### config.mk
export PLATFORM = ihp-sg13g2
export DESIGN_NAME = w_load_align_unit
export DESIGN_NICKNAME = d
export VERILOG_FILES = /design/src/rtl/w_load_align_unit.sv
export SDC_FILE = /design/constraint.sdc
export NUM_CORES = 1
export LEC_CHECK = 0
export ABC_AREA = 0
export BUFFER_PORTS_ARGS = -buffer_cell sg13g2_buf_2
export CAP_MARGIN = 10
export CORE_MARGIN = 20
export CORE_UTILIZATION = 55
export DETAILED_ROUTE_END_ITERATION = 8
export GPL_TIMING_DRIVEN = 1
export PLACE_DENSITY = 0.77
export SYNTH_ARGS = -nofsm -noshare
export SYNTH_HDL_FRONTEND = slang
export SYNTH_SLANG_ARGS = --single-unit
### constraint.sdc
create_clock -name clk -period 2.2 [get_ports clk]
set_input_delay 0.44 -clock clk [delete_from_list [all_inputs] [get_ports clk]]
set_output_delay 0.44 -clock clk [all_outputs]
set_load 0.03 [all_outputs]
### src/rtl/w_load_align_unit.sv
// Load alignment unit: issues one or two aligned word reads, merges, shifts and extends to XLEN (MISALIGN_TRAP_EN traps crossing loads).
// Latency: 4 cycles aligned, 6 crossing, 2 illegal (accept to o_con_valid); memory stall adds cycles.
// Backpressure: o_con_ready only in IDLE; upstream holds its request until accepted.
module w_load_align_unit #(
    parameter int XLEN = 32
) (
    input  logic            clk,
    input  logic            rst,
    input  logic            i_con_valid,
    output logic            o_con_ready,
    input  logic [XLEN-1:0] i_data_addr,
    input  logic [2:0]      i_con_loadsig,
    output logic            o_mem_req,
    output logic [XLEN-1:0] o_mem_addr,
    input  logic            i_mem_rvalid,
    input  logic [XLEN-1:0] i_mem_rdata,
    output logic            o_con_valid,
    output logic [XLEN-1:0] o_data_Wdata,
    output logic            o_con_err
);
    localparam int NB   = XLEN / 8;
    localparam int OFFW = $clog2(NB);
    localparam logic [OFFW+3:0] NBW = (OFFW + 4)'(NB);

    localparam logic [2:0] S_IDLE = 3'd0;
    localparam logic [2:0] S_RD0  = 3'd1;
    localparam logic [2:0] S_WT0  = 3'd2;
    localparam logic [2:0] S_RD1  = 3'd3;
    localparam logic [2:0] S_WT1  = 3'd4;
    localparam logic [2:0] S_RESP = 3'd5;

    logic [2:0]      state;
    logic [XLEN-1:0] addr_q;
    logic [2:0]      sig_q;
    logic            cross_q;
    logic [XLEN-1:0] beat0_q;
    logic [XLEN-1:0] data_q;
    logic            err_q;

    logic [3:0]      in_size;
    logic            in_legal;
    logic [OFFW+3:0] in_end;
    logic            in_cross;
    logic [XLEN-1:0] aligned;

    // Size of zero marks a code that is illegal for this XLEN.
    function automatic logic [3:0] size_of(input logic [2:0] sig);
        case (sig)
            3'b000, 3'b100: size_of = 4'd1;
            3'b001, 3'b101: size_of = 4'd2;
            3'b010:         size_of = 4'd4;
            3'b110:         size_of = (XLEN == 64) ? 4'd4 : 4'd0;
            3'b011:         size_of = (XLEN == 64) ? 4'd8 : 4'd0;
            default:        size_of = 4'd0;
        endcase
    endfunction

    function automatic logic [XLEN-1:0] extract(input logic [2*XLEN-1:0] merged,
                                                input logic [OFFW-1:0]   off,
                                                input logic [2:0]        sig);
        logic [2*XLEN-1:0] shifted;
        logic [XLEN-1:0]   sh;
        logic [XLEN-1:0]   res;
        logic [3:0]        sz;
        logic              top;
        shifted = merged >> {off, 3'b000};
        sh      = shifted[XLEN-1:0];
        sz      = size_of(sig);
        case (sz)
            4'd1:    top = sh[7];
            4'd2:    top = sh[15];
            4'd4:    top = sh[31];
            default: top = 1'b0;
        endcase
        res = '0;
        for (int b = 0; b < NB; b++) begin
            res[b*8 +: 8] = (b < int'(sz)) ? sh[b*8 +: 8] : {8{top & ~sig[2]}};
        end
        return res;
    endfunction

    always_comb begin
        in_size  = size_of(i_con_loadsig);
        in_legal = (in_size != 4'd0);
        in_end   = {4'b0000, i_data_addr[OFFW-1:0]} + {{OFFW{1'b0}}, in_size};
        in_cross = (in_end > NBW);
    end

    assign aligned      = {addr_q[XLEN-1:OFFW], {OFFW{1'b0}}};
    assign o_con_ready  = (state == S_IDLE);
    assign o_mem_req    = (state == S_RD0) || (state == S_RD1);
    assign o_mem_addr   = (state == S_RD0) ? aligned :
                          (state == S_RD1) ? aligned + XLEN'(NB) : '0;
    assign o_con_valid  = (state == S_RESP);
    assign o_data_Wdata = data_q;
    assign o_con_err    = err_q;

    always_ff @(posedge clk) begin
        if (rst) begin
            state   <= S_IDLE;
            addr_q  <= '0;
            sig_q   <= 3'b000;
            cross_q <= 1'b0;
            beat0_q <= '0;
            data_q  <= '0;
            err_q   <= 1'b0;
        end else begin
            case (state)
                S_IDLE: begin
                    if (i_con_valid) begin
                        addr_q  <= i_data_addr;
                        sig_q   <= i_con_loadsig;
                        cross_q <= in_cross;
                        if (!in_legal) begin
                            state  <= S_RESP;
                            data_q <= '0;
                            err_q  <= 1'b1;
`ifdef MISALIGN_TRAP_EN
                        end else if (in_cross) begin
                            state  <= S_RESP;
                            data_q <= '0;
                            err_q  <= 1'b1;
`endif
                        end else begin
                            state <= S_RD0;
                        end
                    end
                end
                S_RD0: state <= S_WT0;
                S_WT0: begin
                    if (i_mem_rvalid) begin
                        beat0_q <= i_mem_rdata;
                        if (cross_q) begin
                            state <= S_RD1;
                        end else begin
                            state  <= S_RESP;
                            data_q <= extract({{XLEN{1'b0}}, i_mem_rdata}, addr_q[OFFW-1:0], sig_q);
                            err_q  <= 1'b0;
                        end
                    end
                end
                S_RD1: state <= S_WT1;
                S_WT1: begin
                    if (i_mem_rvalid) begin
                        state  <= S_RESP;
                        data_q <= extract({i_mem_rdata, beat0_q}, addr_q[OFFW-1:0], sig_q);
                        err_q  <= 1'b0;
                    end
                end
                S_RESP:  state <= S_IDLE;
                default: state <= S_IDLE;
            endcase
        end
    end
endmodule

Word-level counts from Yosys, hierarchy flattened
Index checks and enable logic that the tools add are counted.
Widths: inputs -> output; s select.
Storage, ports and cells
  register bits: 104
  output and inout port bits: 68
  word-level logic and storage cells: 107
Cells by class
  $add $sub $neg: 2
  magnitude comparators: 9
  equal/unequal tests: 24
  shift-type cells: 2
  multiplexer cells: 46
  bitwise logic cells: 3
  reduce and logical (&&, ||, !) cells: 14
Operators by type and width (number)
  $mux 32: 7
  $pmux 32 s3: 1
  $mux 8: 8
  $shr 64x5->32: 1
  $add 32x3->32 const B: 1
  $shr 32x5->32: 1
  $mux 4: 7
  $eq 3x3->1 const B: 6
  $pmux 3 s3: 2
  $lt 1x4->1 const A: 4
  $lt 2x4->1 const A: 4
  $mux 3: 5
  $pmux 3 s5: 1
  $eq 3x2->1 const B: 4
  $mux 1: 12
  $ne 2x2->1 const B: 5
  $eq 3x1->1 const B: 3
  $logic_not 3->1: 3
  $pmux 1 s3: 3
  $eq 4x1->1 const B: 2
  $eq 4x2->1 const B: 2
  $eq 4x3->1 const B: 2
  $reduce_or 2->1: 4
  $reduce_and 6->1: 1
  9 further kinds: 11

Logic depth before layout (Yosys ltp)
Gate-level depths: netlist of run 1.
  depth in word-level cells: 18
  mapped depth: 10

Worst setup path before layout of run 1
OpenSTA, ideal clock, no wires.
  path type: register -> output
  start point: reg state[1]
  end point: out o_mem_addr[28]
  arrival: 1.399 ns
  data required time: 1.760 ns
  slack: 0.361 ns
  stages on the path, launching flop included: 10
  path buffers: 3
  cells stage by stage: dfrbpq_1 buf_8 and4_1 buf_2 nand4_1 buf_4 nor4_2 nand4_1 xor2_1 nor2_1
On the way
  word-level cells in the longest chain between the ends: 3
RTL lines
  start: declaration: line 32  | logic [2:0] state;
  start signal: assignment: line 100  | state <= S_IDLE;
  start signal: assignment: line 115  | state <= S_RESP;
  start signal: assignment: line 125  | state <= S_RD0;
  $eq 3x2->1: line 93  | (state == S_RD1) ? aligned + XLEN'(NB) : '0;
  $mux 32: line 93
  $mux 32 (*): line 92  | assign o_mem_addr = (state == S_RD0) ? aligned :
  end: declaration: line 14  | output logic [XLEN-1:0] o_mem_addr,
Mark *: on every way between the ends. The rest lies on a longest branch, timed or not.

Final worst setup path of run 1
  start point: reg addr_q[3]
  end point: out o_mem_addr[11]
On the way
  word-level cells in the longest chain between the ends: 3
RTL lines
  start: declaration: line 33  | logic [XLEN-1:0] addr_q;
  start signal: assignment: line 111  | addr_q <= i_data_addr;
  $add 32x3->32: line 93
  $mux 32: line 93
  $mux 32: line 92
Every way passes these cells.

==> impl_metrics.py, run 1 <==
metrics = {
    "routing": {
        "wl_metal3_mm": 13.10,
        "wl_metal2_mm": 13.29,
        "vias_per_cell": 5.784,
        "vias": 6183,
        "drt_pass1_iterations": 5,
        "routed_wl_mm": 26.85,
        "postRouteAntennaNets": 0,
        "drcViolationCount": 0,
        "wl_per_cell_um": 25.12,
        "drt_iter0_markers": 339,
        "metal4WireLength_um": 467,
    },
    "outcome": {
        "violations": "fanout limit",
        "status": "complete, but fails checks",
    },
    "layout": {
        "drive_gt1_frac": 0.1637,
        "seq_area_um2": 5098,
        "nFillCells": 1090,
        "n_antenna_cell": 0,
        "syn2layout_area_growth_pct": 22.29,
        "final_core_util": 0.7024,
        "multiInputGateArea_um2": 6285,
        "layout.nets": 1134,
    },
    "critical_path": {
        "crit_path_start_kind": "register",
        "crit_start": "addr_q[3]$_SDFFE_PP0P_",
        "crit_chain": "and4_2 -> buf_2 -> nand3_1 -> nor2_1 -> nand4_1 -> xor2_1 -> nor2_1 -> buf_2",
        "cp_num_cells": 8,
        "arrival_ns": 1.64,
        "slowest_stage": "dfrbpq_1",
        "critical_path_class": "reg -> out",
        "crit_buf_inv": 2,
        "critical_path_required_ns": 1.76,
        "crit_path_end": "o_mem_addr[11]",
        "r2r_slack_ns": 0.34,
        "crit_path_max_fanout": 5,
        "r2r-start": "state[1]$_SDFFE_PP0P_",
        "r2r_end": "o_data_Wdata[9]$_SDFFE_PP0P_",
        "worstSetupEndpointType": "primary output",
        "crit_family": "simple AND/OR/NAND/NOR gates",
        "rr_worst_depth": 7,
        "critical_path.max_stage_delay_ns": 0.23,
    },
    "pwr": {
        "power_frac_clock": 0.312,
        "power_frac_seq": 0.531,
        "p_per_area_nw_per_um2": 354.0,
        "p_comb_frac": 0.157,
        "p_switching_w": 0.001129,
        "p_int_w": 0.004202,
        "switching_share": 0.2118,
        "power_leakage_nw": 467.8,
        "ir_drop_uv": 8972,
    },
    "cts": {
        "clk_pin_slew_ns": 0.03,
        "htreeDepth": 4,
        "clk_latency_ns": 0.31,
        "clock-sinks": 104,
        "cts_tree": "done",
        "cts_buffers": 17,
        "ctsHoldBuffers": 0,
        "ctsLongestPathBuffers": 2,
        "root_buffer": "buf_8",
    },
    "sta": {
        "tightestPinTransition_ns": 0.5415,
        "fmax_mhz": 481.4,
        "setup_viol": 0,
        "hold_violations": 0,
        "slew_violations": 0,
        "finalWorstSetupSlack_ns": 0.1228,
        "drv_fanout": 1,
        "period_needed_ns": 2.077,
        "min_period_over_period": 0.9442,
        "fin_worst_skew_ns": 0.01748,
        "maxSlewHeadroom": 0.7840,
    },
    "worst_hold_path": {
        "hp-class": "reg -> reg",
    },
    "placement": {
        "place.gp.congestion": 0.5429,
        "portBuffers": 136,
        "place_hpwl_mm": 21.90,
        "place_ws_ns": 0.2563,
    },
    "floorplanning": {
        "die_area_um2": 35960,
        "core_area_um2": 21440,
        "ios": 139,
        "die_h_um": 189.6,
        "taps": 0,
        "initial_core_util": 0.5744,
        "rows": 38,
        "die_w_um": 189.6,
    },
    "yosys": {
        "synth_area_per_cell_um2": 15.63,
        "synth-compound-area-share": 0.1558,
        "yosys_warnings": 1,
        "synth.area.mux_share": 0.1174,
        "yosys.cell_types.count": 39,
        "synth-xor-area-share": 0.03418,
        "synth_area_um2": 12320,
        "synth-simple-area-share": 0.2021,
        "ys_seq_area_frac": 0.4137,
        "ys_ff_latch": 104,
        "ys.flop_type": "dfrbpq_1",
        "synth_top_area_frac": 0.4137,
        "yosys.area.top_type": "dfrbpq_1",
        "syn_inst": 788,
        "synth_comb_area_leader": "simple AND/OR/NAND/NOR gates",
        "ys_top_cells_by_area": "dfrbpq_1, nand2_1, a21oi_1",
    },
    "global_route": {
        "grt_pass1_wl_mm": 41.23,
        "antenna_found_initial": 0,
        "overflow": 0,
        "grt_pass1_vias": 6387,
        "grt_max_degree": 17,
        "grtUsageTotal": 0.09935,
    },
    "job": {
        "drv_cap": 0,
    },
}
-- timing repair --
action | CTS | global route
pin swaps | 1 | 5
setup buffers | 2 | 5
setup endpoints to repair | 3 | 10
hold endpoints to repair | 0 | 0
gates resized for setup | 1 | 6
-- metrics by stage --
stage	power (W)	area, um^2	setup TNS [ns]	hold slack [ns]	instances
global placement	0.003668	14190	0	0.2884	1037
detailed placement	0.003679	14190	0	0.2867	1037
CTS	0.005348	15000	0	0.2749	1064
global route	0.005506	15060	-0.02071	0.2818	1069
floorplan	0.003442	13070	0	0.2773	892
finish	0.005331	15060	0	0.2946	1069
-- state kept, by name, summed over array words and instances (netlist names) --
name / cells
o_data_Wdata: 32
cross_q: 1
beat0_q: 32
o_con_err: 1
sig_q: 3
addr_q: 32
state: 3
-- Yosys cell counts (all sizes together), types with 14 or more instances --
cell	instances
a21oi	101
a221oi	34
a22oi	34
buf	79
dfrbpq	104
inv	28
mux2	44
mux4	17
nand2	168
nor2	47
nor2b	17
o21ai	14
xor2	19
-- worst register-to-register path: cells and delay by family, from the launching register on --
kind	cells	stage delay (ns)
flops	1	0.20
buf+inv	2	0.26
simple gates	2	0.42
compound gates	3	0.83
-- logic make-up after synthesis --
group                  Yosys count
buffers and inverters          107
AO/OA/AOI/OAI                  184
AND/OR/NAND/NOR                301
multiplexers                    61
XOR/XNOR                        29
flip-flops                     104
other                            2
-- placed cells by master, fill, tap and decap left out, drive strengths merged, types with 19 or more instances in the layout --
cell type and n:
buf 248, nand2 168, tiehi 104, dfrbpq 104, a21oi 101, nor2 47
mux2 44, inv 36, a22oi 34, a221oi 34, xor2 19
-- how the worst min path moves through the flow --
stage          slack [ns]                    startpoint                            to  cells after the start
6_report             0.29  o_data_Wdata[0]$_SDFFE_PP0P_  o_data_Wdata[0]$_SDFFE_PP0P_                      2
5_1_grt              0.28               i_mem_rdata[22]      beat0_q[22]$_SDFFE_PP0P_                      3
4_1_cts              0.27               i_data_addr[19]       addr_q[19]$_SDFFE_PP0P_                      3
3_5_place_dp         0.29  o_data_Wdata[0]$_SDFFE_PP0P_  o_data_Wdata[0]$_SDFFE_PP0P_                      2
3_3_place_gp         0.29       beat0_q[1]$_SDFFE_PP0P_       beat0_q[1]$_SDFFE_PP0P_                      2
2_1_floorplan        0.28       beat0_q[0]$_SDFFE_PP0P_       beat0_q[0]$_SDFFE_PP0P_                      2
-- routing by layer --
metal | track usage | part of all wire | vias up
Metal1 | - | - | 3297
Metal2 | 0.2308 | 0.49 | 2784
Metal3 | 0.1727 | 0.49 | 102
Metal4 | 0 | 0.017 | 0
Metal5 | 0 | 0 | -
-- power groups by stage --
stage	Sequential [W]	Combinational (W)	Clock, W
floorplan	0.00288	0.000565	0
global placement	0.00285	0.000820	0
detailed placement	0.00285	0.000825	0
global route	0.00284	0.000912	0.00175
CTS	0.00283	0.000830	0.00169
finish	0.00283	0.000835	0.00166
-- cell type report --
type / instances / area share
Timing Repair Buffer: 231 / 0.1303
Clock inverter: 8 / 0.002891
Inverter: 28 / 0.01012
Multi-Input combinational cell: 575 / 0.4173
Sequential cell: 104 / 0.3385
Clock buffer: 17 / 0.04975
Tie cell: 106 / 0.05108
No activity file was read; power rests on OpenSTA's default activity.
==> run 2: changes to the inputs <==
--- a/config.mk
+++ b/config.mk
@@ -13,6 +13,7 @@
 export DETAILED_ROUTE_END_ITERATION = 8
 export GPL_TIMING_DRIVEN = 1
 export PLACE_DENSITY = 0.77
+export REMOVE_ABC_BUFFERS = 1
 export SYNTH_ARGS = -nofsm -noshare
 export SYNTH_HDL_FRONTEND = slang
 export SYNTH_SLANG_ARGS = --single-unit
==> run 2 against run 1 <==
The run still ends with fanout limit unresolved; critical path depth unchanged; via count increased by 2.7%; largest power group unchanged; sequential power about the same; highest routed layer is now Metal5; first-iteration DRC count decreased by 9.1%.
==> impl_metrics.py, run 2 (synthesis results as in run 1) <==
metrics = {
    "critical_path": {
        "slowest_stage": "and4_2",
        "critical_path_class": "reg -> out",
        "critical_path_required_ns": 1.76,
        "crit_path_max_fanout": 6,
        "crit_path_start_kind": "register",
        "critical_path.max_stage_delay_ns": 0.25,
        "worstSetupEndpointType": "primary output",
        "arrival_ns": 1.75,
        "crit_chain": "and4_2 -> nand4_1 -> buf_2 -> nor4_2 -> nand4_1 -> xor2_1 -> nor2_1 -> buf_2",
    },
    "floorplanning": {
        "die_h_um": 189.6,
        "die_area_um2": 35960,
        "core_area_um2": 21440,
        "initial_core_util": 0.5744,
        "rows": 38,
        "die_w_um": 189.6,
        "ios": 139,
        "taps": 0,
    },
    "routing": {
        "wl_per_cell_um": 25.22,
        "postRouteAntennaNets": 0,
        "vias": 6349,
        "wl_metal3_mm": 11.71,
        "drt_pass1_iterations": 5,
        "metal4WireLength_mm": 1.107,
        "drt_iter0_markers": 308,
        "wl_metal2_mm": 14.07,
        "vias_per_cell": 5.945,
        "routed_wl_mm": 26.93,
        "drcViolationCount": 0,
    },
    "layout": {
        "syn2layout_area_growth_pct": 22.05,
        "seq_area_um2": 5095,
        "layout_commonest_cell": "nand2_1",
        "design_area_um2": 15030,
        "n_antenna_cell": 0,
        "multiInputGateArea_um2": 6278,
        "mostFrequentLayoutCells": "nand2_1, buf_2, dfrbpq_1, tiehi, a21oi_1",
        "nFillCells": 1057,
        "drive_gt1_frac": 0.1601,
        "finalNonFillerCells": 1068,
        "layout.nets": 1133,
        "final_core_util": 0.7010,
    },
    "sta": {
        "tightestPinTransition_ns": 0.4869,
        "fin_worst_skew_ns": 0.003670,
        "maxSlewHeadroom": 0.8058,
        "tns_ns": 0,
        "period_needed_ns": 2.192,
        "rsz0062_at_grt": "true",
        "slew_violations": 0,
        "hold_violations": 0,
        "setup_viol": 0,
        "min_period_over_period": 0.9961,
        "fmax_mhz": 456.3,
        "drv_fanout": 1,
    },
    "placement": {
        "place_inst": 1038,
        "portBuffers": 136,
        "place_hpwl_mm": 21.53,
        "place.gp.congestion": 0.5613,
        "placed_cell_area_um2": 14200,
    },
    "pwr": {
        "power.total_w": 0.005329,
        "switching_share": 0.2113,
        "power_leakage_nw": 477.3,
        "p_per_area_nw_per_um2": 354.5,
        "p_switching_w": 0.001126,
        "p_comb_frac": 0.159,
        "ir_drop_uv": 7346,
        "power_frac_clock": 0.310,
        "power_frac_seq": 0.531,
        "p_int_w": 0.004202,
    },
    "cts": {
        "cts_buffers": 17,
        "cts_tree": "done",
        "root_buffer": "buf_8",
        "clk_pin_slew_ns": 0.03,
        "htreeDepth": 4,
        "clock-sinks": 104,
        "ctsLongestPathBuffers": 2,
        "clk_latency_ns": 0.29,
        "ctsHoldBuffers": 0,
    },
    "global_route": {
        "grt_max_degree": 17,
        "antenna_found_initial": 0,
        "grt_pass1_wl_mm": 41.38,
        "grt_pass1_vias": 6281,
        "grtUsageTotal": 0.09805,
        "overflow": 0,
    },
    "outcome": {
        "status": "complete, but fails checks",
        "violations": "fanout limit",
    },
    "job": {
        "drv_cap": 0,
    },
    "worst_hold_path": {
        "hp-class": "reg -> reg",
    },
}
-- run 2: area by class of cell --
type / instances / area share
clock buffer: 17 / 0.04985
clock inverter: 8 / 0.002897
timing repair buffer: 230 / 0.1294
multi-input combinational: 575 / 0.4176
sequential: 104 / 0.3389
inverter: 28 / 0.01014
tie: 106 / 0.05118
-- run 2: power by group through the flow --
stage	Sequential [W]	Clock, W	Combinational [W]
floorplan	0.00293	0	0.000465
global placement	0.00285	0	0.000827
detailed placement	0.00285	0	0.000837
CTS	0.00283	0.00168	0.000842
global route	0.00284	0.00175	0.000922
finish	0.00283	0.00165	0.000847
-- run 2: final timing paths --
| kind | startpoint | end | slack [ns] | depth (start not counted) |
|---|---|---|---|---|
| min reg2reg | o_data_Wdata[31]$_SDFFE_PP0P_ | o_data_Wdata[31]$_SDFFE_PP0P_ | 0.29 | 2 |
| min | o_data_Wdata[31]$_SDFFE_PP0P_ | o_data_Wdata[31]$_SDFFE_PP0P_ | 0.29 | 2 |
| max | state[1]$_SDFFE_PP0P_ | o_mem_addr[28] | 0.008 | 8 |
| max reg2reg | state[1]$_SDFFE_PP0P_ | o_data_Wdata[24]$_SDFFE_PP0P_ | 0.39 | 9 |
-- run 2: repair_timing --
item	in CTS	in global routing
setup endpoints to repair	2	7
hold endpoints to repair	0	0
gates resized for setup	0	1
pin swaps	2	3
setup buffers	0	5
-- run 2: per-stage QoR --
step	setup slack [ns]	hold WS, ns
finish	0.008480	0.2929
floorplan	-0.3889	0.2708
global placement	0.3477	0.2834
detailed placement	0.2878	0.2890
global route	-0.08713	0.2932
CTS	0.001644	0.2911
-- run 2: routing by layer --
metal,share of wire,GRT usage,vias up
Metal2,0.52,0.2505,2852
Metal3,0.43,0.1511,190
Metal5,0.0015,0,-
Metal1,-,-,3302
Metal4,0.041,0.002355,5
-- run 2: worst max-delay path: cells and delay by family, from the launching register on --
kind / cells / cell delay (ns)
xor gates and xnor gates: 1 / 0.13
DFF: 1 / 0.24
buffers and inverters: 2 / 0.27
and+or+nand+nor: 5 / 0.82
